$ cat config.mk
export PLATFORM = ihp-sg13g2
export DESIGN_NAME = fitness_eval_sched
export DESIGN_NICKNAME = d
export VERILOG_FILES = /design/src/rtl/fitness_eval_sched.sv
export SDC_FILE = /design/constraint.sdc
export NUM_CORES = 1
export LEC_CHECK = 0
export BUFFER_PORTS_ARGS = -buffer_cell sg13g2_buf_2
export CAP_MARGIN = 10
export CORE_ASPECT_RATIO = 0.6
export CORE_MARGIN = 22
export CORE_UTILIZATION = 51
export CTS_BUF_LIST = sg13g2_buf_2 sg13g2_buf_4 sg13g2_buf_8
export DETAILED_ROUTE_END_ITERATION = 8
export GPL_TIMING_DRIVEN = 1
export PLACE_DENSITY = 0.8
export SETUP_SLACK_MARGIN = 0.3
export SYNTH_ARGS = -nofsm -noshare
export SYNTH_HDL_FRONTEND = slang
export SYNTH_SLANG_ARGS = --single-unit
$ cat constraint.sdc
create_clock -name clk_i -period 3.5 [get_ports clk_i]
set_clock_uncertainty 0.05 [all_clocks]
set_input_delay 0 -clock clk_i [delete_from_list [all_inputs] [get_ports clk_i]]
set_output_delay 0 -clock clk_i [all_outputs]
set_load 0.03 [all_outputs]
$ cat src/rtl/fitness_eval_sched.sv
// Fitness evaluation scheduler: walks a population through one shared evaluator,
// writes each fitness back and tracks the minimum-energy individual of the run.
module fitness_eval_sched #(
    parameter int unsigned NUM_PARTICLE_TYPE = 3,
    parameter int unsigned DATA_WIDTH        = 4,
    parameter int unsigned LATTICE_LENGTH    = 11,
    parameter int unsigned SELF_FIT_LENGTH   = 10,
    parameter int unsigned POP_SIZE          = 8,
    parameter int unsigned IDX_WIDTH         = 3,
    parameter int unsigned TIMEOUT           = 64,
    parameter int unsigned SE_W              = NUM_PARTICLE_TYPE * DATA_WIDTH,
    parameter int unsigned IM_W              = NUM_PARTICLE_TYPE * NUM_PARTICLE_TYPE * DATA_WIDTH,
    parameter int unsigned IND_W             = LATTICE_LENGTH * DATA_WIDTH
) (
    input  logic                       clk_i,
    input  logic                       rst_n,
    input  logic                       start_i,
    input  logic [IDX_WIDTH:0]         pop_count_i,
    input  logic [SE_W-1:0]            self_energy_vec_i,
    input  logic [IM_W-1:0]            interact_matrix_i,
    output logic                       ind_rd_en_o,
    output logic [IDX_WIDTH-1:0]       ind_rd_addr_o,
    input  logic [IND_W-1:0]           ind_rd_data_i,
    output logic                       eval_in_valid_o,
    output logic [SE_W-1:0]            eval_self_energy_o,
    output logic [IM_W-1:0]            eval_interact_o,
    output logic [IND_W-1:0]           eval_individual_o,
    input  logic                       eval_out_valid_i,
    input  logic [SELF_FIT_LENGTH-1:0] eval_fit_i,
    output logic                       fit_wr_en_o,
    output logic [IDX_WIDTH-1:0]       fit_wr_addr_o,
    output logic [SELF_FIT_LENGTH-1:0] fit_wr_data_o,
    output logic [SELF_FIT_LENGTH-1:0] best_fit_o,
    output logic [IDX_WIDTH-1:0]       best_idx_o,
    output logic                       busy_o,
    output logic                       done_o,
    output logic                       err_o
);

    localparam int unsigned CW = IDX_WIDTH + 1;
    localparam int unsigned TW = (TIMEOUT > 1) ? $clog2(TIMEOUT) : 1;

    typedef enum logic [2:0] {
        StIdle, StFetch, StWaitRd, StIssue, StWaitEval, StWrite, StDone
    } state_e;

    state_e                     state_q, state_d;
    logic [IDX_WIDTH-1:0]       idx_q, idx_d, best_idx_q, best_idx_d;
    logic [CW-1:0]              count_q, count_d;
    logic [TW-1:0]              timer_q, timer_d;
    logic [SELF_FIT_LENGTH-1:0] fit_q, fit_d, best_fit_q, best_fit_d;
    logic                       err_q, err_d, empty_q, empty_d;
    logic [SE_W-1:0]            se_q, se_d;
    logic [IM_W-1:0]            im_q, im_d;
    logic [IND_W-1:0]           ind_q, ind_d;

    always_ff @(posedge clk_i or posedge rst_n) begin
        if (rst_n) begin
            state_q    <= StIdle;
            idx_q      <= '0;
            best_idx_q <= '0;
            count_q    <= '0;
            timer_q    <= '0;
            fit_q      <= '0;
            best_fit_q <= '1;
            err_q      <= 1'b0;
            empty_q    <= 1'b0;
            se_q       <= '0;
            im_q       <= '0;
            ind_q      <= '0;
        end else begin
            state_q    <= state_d;
            idx_q      <= idx_d;
            best_idx_q <= best_idx_d;
            count_q    <= count_d;
            timer_q    <= timer_d;
            fit_q      <= fit_d;
            best_fit_q <= best_fit_d;
            err_q      <= err_d;
            empty_q    <= empty_d;
            se_q       <= se_d;
            im_q       <= im_d;
            ind_q      <= ind_d;
        end
    end

    always_comb begin
        state_d    = state_q;
        idx_d      = idx_q;
        best_idx_d = best_idx_q;
        count_d    = count_q;
        timer_d    = timer_q;
        fit_d      = fit_q;
        best_fit_d = best_fit_q;
        err_d      = err_q;
        empty_d    = empty_q;
        se_d       = se_q;
        im_d       = im_q;
        ind_d      = ind_q;
        unique case (state_q)
            StIdle: begin
                if (start_i) begin
                    best_fit_d = '1;
                    best_idx_d = '0;
                    err_d      = 1'b0;
                    if (pop_count_i == '0) begin
                        // Empty run: straight to completion, never looks busy.
                        empty_d = 1'b1;
                        state_d = StDone;
                    end else begin
                        empty_d = 1'b0;
                        se_d    = self_energy_vec_i;
                        im_d    = interact_matrix_i;
                        count_d = (pop_count_i > CW'(POP_SIZE)) ? CW'(POP_SIZE) : pop_count_i;
                        idx_d   = '0;
                        state_d = StFetch;
                    end
                end
            end
            StFetch:  state_d = StWaitRd;
            StWaitRd: begin
                ind_d   = ind_rd_data_i;
                state_d = StIssue;
            end
            StIssue: begin
                timer_d = '0;
                state_d = StWaitEval;
            end
            StWaitEval: begin
                if (eval_out_valid_i) begin
                    fit_d   = eval_fit_i;
                    state_d = StWrite;
                end else if (timer_q == TW'(TIMEOUT - 1)) begin
                    fit_d   = '1;
                    err_d   = 1'b1;
                    state_d = StWrite;
                end else begin
                    timer_d = timer_q + TW'(1);
                end
            end
            StWrite: begin
                // Strict compare so ties keep the earlier index.
                if (fit_q < best_fit_q) begin
                    best_fit_d = fit_q;
                    best_idx_d = idx_q;
                end
                if ({1'b0, idx_q} == count_q - CW'(1)) begin
                    state_d = StDone;
                end else begin
                    idx_d   = idx_q + IDX_WIDTH'(1);
                    state_d = StFetch;
                end
            end
            StDone:  state_d = StIdle;
            default: state_d = StIdle;
        endcase
    end

    assign ind_rd_en_o        = (state_q == StFetch);
    assign ind_rd_addr_o      = idx_q;
    assign eval_in_valid_o    = (state_q == StIssue);
    assign eval_self_energy_o = se_q;
    assign eval_interact_o    = im_q;
    assign eval_individual_o  = ind_q;
    assign fit_wr_en_o        = (state_q == StWrite);
    assign fit_wr_addr_o      = idx_q;
    assign fit_wr_data_o      = fit_q;
    assign best_fit_o         = best_fit_q;
    assign best_idx_o         = best_idx_q;
    assign busy_o             = (state_q != StIdle) && !empty_q;
    assign done_o             = (state_q == StDone);
    assign err_o              = err_q;

endmodule

==> results of run 1 <==
cells by family (layout without fill, tap and decap cells):
family | count (synthesis) | after routing
flops | 133 | 133
mux | 110 | 110
simple gates | 90 | 90
buf+inv | 69 | 496
compound gates | 55 | 55
xor+xnor | 2 | 2
final cells by class:
cell class | instances | area, µm² | area share
clock inverter | 5 | 27.2 | 0.00172
multi-input combinational | 257 | 3480 | 0.220
inverter | 40 | 225 | 0.0142
timing repair buffer | 402 | 4430 | 0.280
clock buffer | 49 | 1160 | 0.0730
sequential | 133 | 6520 | 0.412
metrics by stage:
step / std cells / util / area [µm²] / total power, µW / setup slack [ns]
2_1_floorplan: 459 / - / 10600 / 4950 / 0.970
3_3_place_gp: 713 / 0.624 / 12700 / 5690 / 1.72
3_5_place_dp: 713 / 0.624 / 12700 / 5760 / 1.62
4_1_cts: 886 / 0.778 / 15800 / 7410 / 1.61
5_1_grt: 886 / 0.778 / 15800 / 7750 / 1.34
6_report: 886 / 0.778 / 15800 / 7460 / 1.48
power groups by stage:
stage | Sequential [µW] | Clock (µW) | Combinational (µW)
after floorplan | 3850 | 0 | 1100
after global placement | 3340 | 0 | 2340
after detailed placement | 3360 | 0 | 2390
after CTS | 3360 | 1530 | 2520
after global routing | 3440 | 1610 | 2700
final | 3380 | 1520 | 2560
state kept, by name (all words and copies together) (netlist names):
signal              flops
eval_individual_o      44
eval_interact_o        36
eval_self_energy_o     12
best_fit_o             10
fit_wr_data_o          10
timer_q                 6
count_q                 4
best_idx_o              3
fit_wr_addr_o           3
state_q                 3
empty_q                 1
err_o                   1
synthesized netlist by cell type (6+ instances only):
| master | number | share of area |
|---|---|---|
| nand2b_1 | 9 | 0.0077 |
| mux2_1 | 109 | 0.19 |
| buf_1 | 8 | 0.0055 |
| a22oi_1 | 14 | 0.014 |
| nand3_1 | 6 | 0.0051 |
| nand2_1 | 15 | 0.010 |
| dfrbpq_1 | 133 | 0.62 |
| a21oi_1 | 17 | 0.015 |
| inv_1 | 38 | 0.020 |
| buf_2 | 12 | 0.010 |
| a221oi_1 | 6 | 0.0082 |
| nor2_1 | 18 | 0.012 |
| and2_1 | 9 | 0.0077 |
| nor3_1 | 6 | 0.0051 |
| o21ai_1 | 11 | 0.0094 |
| buf_8 | 7 | 0.016 |
layer usage:
metal / vias up / part of all wire / wire length [µm]
Metal5: - / 0 / 0
Metal3: 135 / 0.43 / 12800
Metal1: 2552 / - / -
Metal2: 2522 / 0.53 / 15800
Metal4: 0 / 0.035 / 1040
critical path: cells and delay by family (launching register included):
| family | cells | cell delay (ns) |
|---|---|---|
| buf+inv | 4 | 0.98 |
| simple gates | 2 | 0.38 |
| flops | 1 | 0.24 |
| mux | 1 | 0.25 |
worst paths after layout:
path | end | slack (ns)
hold / removal | fit_wr_data_o[6] | 0.21
setup reg to reg | eval_individual_o[31] | 1.48
max in group asynchronous | eval_interact_o[9] | 2.00
hold reg to reg | eval_interact_o[4] | 0.26
min in group asynchronous | eval_individual_o[19] | 0.38
setup / recovery | eval_individual_o[31] | 1.48
==> impl_metrics.py, run 1 <==
metrics = {
    "run_status": {
        "status": "complete, but fails checks",
        "violations": "fanout limit",
    },
    "grt": {
        "grt_use_metal3": 0.165,
        "grt_use_total": 0.109,
        "overflow": 0,
        "metal2_usage": 0.281,
        "antenna_found_initial": 0,
        "grt_max_degree": 17,
        "grt_pass1_wl_um": 43000,
        "use_metal4": 0.00313,
        "first_global_vias": 5534,
        "top_usage_layer": "Metal2",
    },
    "synth": {
        "synthSimpleGateAreaFrac": 0.0823,
        "syn_area_um2": 10600,
        "syn-num-nets": 569,
        "yosysUniqueCellTypes": 37,
        "synth_xor_area_frac": 0.00274,
        "yosysSeqAreaShare": 0.616,
        "synth_cells": 459,
        "syn_avg_cell_area_um2": 23.1,
        "synth-compound-area-share": 0.0553,
        "synth_seq_cells": 133,
        "synth-warning-count": 1,
        "synth_ff_type": "dfrbpq_1",
        "synth_mux_area_frac": 0.189,
        "synth_comb_area_leader": "multiplexers",
    },
    "worst_setup_path": {
        "required_ns": 3.62,
        "critPathKind": "reg -> reg",
        "r2r-start": "state_q[1]",
        "startpoint": "state_q[1]",
        "cpPeakStageDelay_ns": 0.29,
        "cp.arrival_ns": 2.14,
        "path_cells": "buf_1 -> nor2b_1 -> and2_1 -> buf_1 -> buf_1 -> buf_1 -> mux2_1",
        "rr_worst_depth": 7,
        "critPathSlowestCell": "buf_1",
        "endpoint_kind": "register",
        "cp-start-kind": "register",
        "cpMostUsedCell": "buf_1",
        "cp_max_fo": 8,
    },
    "drt": {
        "route.detailed.drc": 0,
        "vias": 5209,
        "drt_first_pass_iters": 4,
        "drt_iter0_markers": 310,
        "ant_nets": 0,
        "viasPerCell": 5.88,
        "wl_um": 29700,
        "avgRoutedWirePerCell_um": 33.5,
    },
    "clock_tree": {
        "hold_buffers": 119,
        "cts_max_path_buffers": 3,
        "clk_latency_ns": 0.30,
        "cts_sinks": 133,
        "cts_tree": "done",
        "cts_buffers": 49,
        "ctsResizeCount": 0,
        "clk_pin_slew_worst_paths_ns": 0.02,
        "h-tree-depth": 5,
        "postCtsSetupBuffers": 0,
        "cts_root_buffer": "buf_8",
    },
    "pwr": {
        "p_int_uw": 5210,
        "pwr-share-seq": 0.453,
        "p_leak_uw": 0.456,
        "ir_drop_mv": 5.70,
        "p_per_area_nw_per_um2": 471,
        "p_sw_frac": 0.302,
        "p_clk_frac": 0.204,
        "comb_power_share": 0.343,
        "p_switching_uw": 2250,
    },
    "run": {
        "cap_violations": 0,
    },
    "worst_hold_path": {
        "min_from": "eval_fit_i[6]",
        "hold_path.class": "in -> reg",
        "hold_depth": 4,
    },
    "floorplan": {
        "dieWidth_um": 230,
        "core_um2": 20400,
        "pin_count": 237,
        "dieArea_um2": 35800,
        "start_util": 0.520,
        "nWellTaps": 0,
        "dieHeight_um": 156,
        "placementRows": 29,
    },
    "timing": {
        "timing.fmax_mhz": 494,
        "relSlewSlack": 0.862,
        "finalSetupViolations": 0,
        "finalCritPeriodShare": 0.578,
        "drv_slew": 0,
        "whs_ns": 0.209,
        "tightest_slew_ns": 0.345,
        "tns_ns": 0,
        "drv_fanout": 1,
        "rsz0062_at_grt": "no",
        "post-route-min-period_ns": 2.02,
        "hold_violations": 0,
    },
    "cells_and_area": {
        "layout-drive-gt1-share": 0.336,
        "nFillCells": 721,
        "antennaDiodeCount": 0,
        "final_common_cell": "buf_2",
        "final_cell_mix": "236 x buf_2, 133 x dfrbpq_1, 119 x dlygate4sd3_1, 109 x mux2_1, 49 x buf_8",
        "layout.nets": 993,
        "syn2layout_area_growth_pct": 49.6,
    },
    "placed_design": {
        "place_hpwl_um": 19900,
        "gp_congestion": 0.612,
        "portBuffers": 236,
    },
}
(Power assumes the default switching activity.)
==> run 2: changes to the inputs <==
- CORE_UTILIZATION: 51 -> 46
- PLACE_DENSITY: 0.8 -> 0.76
- clock period: 3.5 -> 1.64 ns (I/O delays scaled with it)
==> run 2 against run 1 <==
Effect of this change:
- the run still ends with fanout limit unresolved
- worst hold slack got worse by 0.14 ns
- wire length decreased by 0.36%
- total power grew 110%
- clock power increased by 110%
- global-route usage fell by 0.77 points
- sequential cell count stayed put
- clock-buffer cell count did not move
- non-clock buffer count unchanged
- via count down 2.4%
- first-iteration DRC count shrank 16%
- sequential power up 110%
- sequential share of layout area is essentially flat
- largest power group unchanged
==> impl_metrics.py, run 2 (synthesis results as in run 1) <==
metrics = {
    "run_status": {
        "status": "complete, but fails checks",
        "violations": "fanout limit",
    },
    "timing": {
        "drv_fanout": 1,
        "drv_slew": 0,
        "relSlewSlack": 0.894,
        "hold_violations": 0,
        "finalSetupViolations": 0,
        "finalCritPeriodShare": 0.780,
        "post-route-min-period_ns": 1.28,
        "rsz0062_at_grt": "no",
        "tns_ns": 0,
        "tightest_slew_ns": 0.265,
        "timing.fmax_mhz": 782,
    },
    "worst_hold_path": {
        "holdPathEnd": "state_q[1]",
        "hold_depth": 5,
        "hold_path.class": "in -> reg",
        "min_from": "pop_count_i[1]",
    },
    "pwr": {
        "p_per_area_nw_per_um2": 1000,
        "comb_power_share": 0.342,
        "p_sw_frac": 0.301,
        "p_leak_uw": 0.566,
        "power.total_uw": 15900,
        "p_switching_uw": 4790,
        "p_clk_frac": 0.205,
        "ir_drop_mv": 15.9,
        "p_int_uw": 11100,
        "pwr-share-seq": 0.453,
    },
    "grt": {
        "first_global_vias": 5606,
        "metal2_usage": 0.256,
        "top_usage_layer": "Metal2",
        "grt_use_total": 0.101,
        "grt_use_metal3": 0.158,
        "grt_max_degree": 17,
        "overflow": 0,
        "grt_pass1_wl_um": 43900,
        "antenna_found_initial": 0,
        "use_metal4": 0.00240,
    },
    "cells_and_area": {
        "multi_input_area_um2": 3490,
        "regArea_um2": 6520,
        "final_cell_mix": "247 x buf_2, 133 x dfrbpq_1, 110 x dlygate4sd3_1, 109 x mux2_1, 52 x buf_8",
        "layout-drive-gt1-share": 0.356,
        "fin_cells": 886,
        "fin_util": 0.715,
        "largest_reg_flops": 44,
        "nFillCells": 875,
        "design_area_um2": 15800,
        "layout.nets": 993,
        "syn2layout_area_growth_pct": 49.6,
        "final_common_cell": "buf_2",
        "antennaDiodeCount": 0,
    },
    "placed_design": {
        "placed_cells": 719,
        "post_dp_cell_area_um2": 12800,
        "gp_congestion": 0.609,
        "place_hpwl_um": 20100,
        "portBuffers": 236,
    },
    "drt": {
        "ant_nets": 0,
        "wl_metal4_um": 566,
        "route.detailed.drc": 0,
        "vias": 5086,
        "avgRoutedWirePerCell_um": 33.4,
        "drt_iter0_markers": 259,
        "viasPerCell": 5.74,
        "metal2_length_um": 16000,
        "metal3WireLength_um": 13000,
        "wl_um": 29600,
        "drt_first_pass_iters": 6,
    },
    "floorplan": {
        "core_um2": 22200,
        "dieHeight_um": 162,
        "start_util": 0.478,
        "nWellTaps": 0,
        "placementRows": 30,
        "pin_count": 237,
        "dieArea_um2": 38700,
        "dieWidth_um": 240,
    },
    "run": {
        "cap_violations": 0,
    },
    "clock_tree": {
        "cts_sinks": 133,
        "h-tree-depth": 5,
        "clk_pin_slew_worst_paths_ns": 0.02,
        "cts_buffers": 49,
        "cts_tree": "done",
        "cts_root_buffer": "buf_8",
        "clk_latency_ns": 0.30,
        "cts_max_path_buffers": 3,
    },
    "worst_setup_path": {
        "endpoint_kind": "register",
        "r2r_slack_ns": 0.36,
        "cp.arrival_ns": 1.40,
        "r2r_end": "eval_self_energy_o[7]",
        "cp-start-kind": "register",
        "cp_max_fo": 8,
        "critPathKind": "reg -> reg",
        "rr_worst_depth": 6,
        "required_ns": 1.76,
        "r2r-start": "state_q[0]",
    },
}
-- run 2: cell types whose count changed in the layout (fill, tap and decap cells not counted) --
cell           delta
buf_2            +11
buf_1             -6
and2_1            -1
inv_4             +1
buf_8             +3
and2_2            +1
inv_1             -1
dlygate4sd3_1     -9
buf_4             +1
-- run 2: power by group through the flow --
stage	clock [µW]	sequential [µW]	combinational, µW
5_1_grt	3440	7320	5780
6_report	3260	7200	5430
4_1_cts	3270	7160	5350
2_1_floorplan	0	8180	2340
3_5_place_dp	0	7180	5170
3_3_place_gp	0	7130	5070
-- run 2: area by class of cell --
class / instances / area share
multi-input cells: 257 / 0.220
clock buffers: 49 / 0.0730
flip-flops and latches: 133 / 0.411
inverters: 40 / 0.0146
repair buffers: 402 / 0.279
clock inverters: 5 / 0.00172
-- run 2: how the worst max path moves through the flow --
stage	startpoint	to	slack, ns	cells past startpoint
after floorplan	state_q[2]	best_idx_o[0]	0.38	7
after global placement	state_q[0]	eval_interact_o[22]	0.30	5
after detailed placement	state_q[2]	eval_individual_o[12]	0.28	6
after CTS	state_q[0]	eval_self_energy_o[7]	0.30	5
after global routing	state_q[0]	eval_self_energy_o[7]	0.29	6
final	state_q[0]	eval_self_energy_o[7]	0.36	6
-- run 2: worst max-delay path: stages (launching register included) --
cell and delay, ns:
dfrbpq_1 0.26, nor3_2 0.08, nand3b_1 0.06, buf_4 0.10, buf_2 0.14, buf_1 0.24
mux2_1 0.22
-- run 2: through the flow --
| step | setup slack (ns) | hold WS [ns] |
|---|---|---|
| after floorplan | 0.382 | 0.0589 |
| after global placement | 0.301 | 0.125 |
| after detailed placement | 0.279 | 0.129 |
| after CTS | 0.300 | 0.0389 |
| after global routing | 0.289 | 0.0823 |
| final | 0.361 | 0.0705 |
-- run 2: layer usage --
| metal | part of all wire | vias up |
|---|---|---|
| Metal5 | 0.00047 | - |
| Metal4 | 0.019 | 3 |
| Metal3 | 0.44 | 79 |
| Metal2 | 0.54 | 2467 |
| Metal1 | - | 2537 |
-- run 2: what timing repair did --
item                                    CTS  global route
hold endpoints to repair                110             0
endpoints found under the setup margin   25            96
gates resized for setup                   2             4
hold buffers                            110             0
pin swaps                                 0             2
setup buffers                             0             3
==> run 3: changes to the inputs <==
- ABC_AREA: default -> 1
- CORE_UTILIZATION: 46 -> 51
- PLACE_DENSITY: 0.76 -> 0.8
- clock period: 1.64 -> 1.3 ns (I/O delays scaled with it)
==> run 3 against run 2 <==
Effect of this change:
- the run still ends with fanout limit unresolved
- die area shrank 8.3%
- sequential cell count unchanged
- sequential share of layout area down 3.5 points
- utilization grew 14 points
- largest cell class unchanged
- largest power group unchanged
==> impl_metrics.py, run 3 <==
metrics = {
    "pwr": {
        "p_per_area_nw_per_um2": 1210,
        "p_leak_uw": 0.398,
        "ir_drop_mv": 9.47,
    },
    "synth": {
        "synth-warning-count": 1,
        "synth_mux_area_frac": 0.159,
        "synth_cells": 483,
        "synth_comb_area_leader": "multiplexers",
        "synth_seq_cells": 133,
        "yosysTopAreaCell": "dfrbpq_1",
        "syn-num-nets": 593,
        "synth.area.top_cells": "dfrbpq_1 62%, mux2_1 16%, nand2_1 2.7%, nand2_2 2.7%, inv_1 2.6%",
        "yosysSeqAreaShare": 0.622,
        "synth_ff_type": "dfrbpq_1",
        "yosysUniqueCellTypes": 27,
        "synth_xor_area_frac": 0.00277,
        "synth_common_cells": "133 x dfrbpq_1, 92 x mux2_1, 51 x inv_1",
        "synth-compound-area-share": 0.0391,
        "synth_most_common_cell": "dfrbpq_1",
        "synthSimpleGateAreaFrac": 0.115,
        "syn_area_um2": 10500,
        "syn_avg_cell_area_um2": 21.7,
        "synth_top_area_frac": 0.622,
    },
    "clock_tree": {
        "h-tree-depth": 5,
        "cts_buffers": 49,
        "cts_tree": "done",
        "clk_latency_ns": 0.30,
        "cts_root_buffer": "buf_8",
        "cts_max_path_buffers": 3,
        "clk_pin_slew_worst_paths_ns": 0.03,
        "cts_sinks": 133,
    },
    "worst_setup_path": {
        "endpoint_kind": "register",
        "cpMostUsedCell": "buf_1",
        "path_cells": "buf_8 -> buf_8 -> nor3_2 -> buf_1 -> nand3_1 -> nand2_2 -> inv_4 -> buf_1 -> buf_1 -> a21oi_1 -> nor2b_1",
        "critPathSlowestCell": "dfrbpq_2",
        "cp.arrival_ns": 1.42,
        "cp-start-kind": "register",
        "cp_max_fo": 4,
        "r2r_slack_ns": 0.02,
        "critPathKind": "reg -> reg",
        "required_ns": 1.43,
        "cpPeakStageDelay_ns": 0.20,
    },
    "grt": {
        "first_global_vias": 5871,
        "antenna_found_initial": 0,
        "overflow": 0,
        "grt_use_total": 0.124,
        "grt_max_degree": 17,
        "grt_pass1_wl_um": 48200,
    },
    "cells_and_area": {
        "syn2layout_area_growth_pct": 66.0,
        "final_common_cell": "buf_2",
        "design_area_um2": 17400,
        "final_cell_mix": "248 x buf_2, 120 x dfrbpq_1, 109 x dlygate4sd3_1, 92 x mux2_1, 82 x buf_1",
        "fin_cells": 999,
        "layout.nets": 1104,
        "largest_reg_flops": 44,
        "antennaDiodeCount": 0,
        "layout-drive-gt1-share": 0.437,
    },
    "floorplan": {
        "start_util": 0.517,
        "pin_count": 237,
        "dieArea_um2": 35500,
        "nWellTaps": 0,
        "core_um2": 20300,
        "dieWidth_um": 229,
        "dieHeight_um": 155,
        "placementRows": 29,
    },
    "drt": {
        "ant_nets": 0,
        "drt_iter0_markers": 450,
        "vias": 5970,
        "drt_first_pass_iters": 5,
        "viasPerCell": 5.98,
        "route.detailed.drc": 0,
        "wl_um": 35800,
        "avgRoutedWirePerCell_um": 35.8,
    },
    "timing": {
        "timing.fmax_mhz": 780,
        "relSlewSlack": 0.880,
        "drv_fanout": 1,
        "finalWorstSetupSlack_ns": 0.0175,
        "drv_slew": 0,
        "whs_ns": 0.104,
        "finalCritPeriodShare": 0.987,
        "post-route-min-period_ns": 1.28,
        "finalSetupViolations": 0,
        "hold_violations": 0,
        "tightest_slew_ns": 0.301,
        "rsz0062_at_grt": "yes",
    },
    "placed_design": {
        "gp_congestion": 0.616,
        "place_hpwl_um": 20600,
        "placed_cells": 758,
        "pre_cts_ws_ns": -0.0253,
        "portBuffers": 236,
        "post_dp_cell_area_um2": 13000,
    },
    "run": {
        "cap_violations": 0,
    },
    "run_status": {
        "status": "complete, but fails checks",
        "violations": "fanout limit",
    },
    "worst_hold_path": {
        "hold_path.class": "in -> reg",
    },
}
run 3: changes by cell type in the layout (fill, tap and decap cells not counted), sizes merged, moves of 8 or more:
| cell | previous run | this run |
|---|---|---|
| a21oi | 19 | 10 |
| and2 | 9 | 0 |
| buf | 341 | 423 |
| inv | 45 | 65 |
| mux2 | 110 | 92 |
| nand2 | 15 | 65 |
| nand2b | 9 | 1 |
| nand3 | 6 | 19 |
| nor2 | 19 | 33 |
run 3: area by class of cell:
| class | instances | area (µm²) |
|---|---|---|
| clock buffers | 51 | 1170 |
| clock inverters | 5 | 27.2 |
| flip-flops and latches | 133 | 6540 |
| multi-input cells | 269 | 3430 |
| repair buffers | 481 | 5830 |
| inverters | 60 | 388 |
| fillers | 572 | 2870 |
run 3: power by group:
| part | switching (µW) | internal (µW) | total (µW) |
|---|---|---|---|
| Combinational | 4170 | 3710 | 7880 |
| Clock | 1470 | 2790 | 4260 |
| Sequential | 875 | 8090 | 8970 |
| Total | 6510 | 14600 | 21100 |
run 3: final timing paths:
check,startpoint,end,cells past startpoint
worst max-delay path,state_q[0],timer_q[0],11
worst min-delay path,pop_count_i[3],state_q[0],5
worst max register to register,state_q[0],timer_q[0],11
worst min register to register,empty_q,empty_q,2
max in group asynchronous,rst_n,eval_individual_o[9],5
min in group asynchronous,rst_n,eval_individual_o[10],4
run 3: metal layers:
| layer | wire (µm) | track usage | up-vias |
|---|---|---|---|
| Metal1 | - | - | 2754 |
| Metal2 | 20200 | 0.343 | 2960 |
| Metal3 | 13900 | 0.171 | 256 |
| Metal4 | 1740 | 0.000758 | 0 |
| Metal5 | 0 | 0 | - |
run 3: worst max-delay path: cells and delay by family, from the launching register on:
kind                   cells  cell delay, ns
buffers and inverters      6            0.46
AOI/OAI and AO/OA          1            0.07
DFF                        1            0.20
and+or+nand+nor            4            0.37
run 3: cell families (layout without fill, tap and decap cells):
group / after synthesis / in the layout
AO/OA/AOI/OAI: 40 / 40
XOR/XNOR: 2 / 2
flip-flops: 133 / 133
buffers and inverters: 81 / 597
multiplexers: 92 / 92
AND/OR/NAND/NOR: 135 / 135
run 3: timing repair:
item                                    CTS  global route
setup buffers                            62            14
pin swaps                                23            10
hold endpoints to repair                117             0
cloned                                    0             0
hold buffers                            109             0
endpoints found under the setup margin  131           138
gates resized for setup                  82            34
run 3: metrics by stage:
step	TNS, ns	power [µW]	util
after floorplan	0	12700	-
after global placement	0	14700	0.641
after detailed placement	-0.0484	14900	0.641
after CTS	0	20100	0.836
after global routing	-0.152	21700	0.858
final	0	21100	0.858
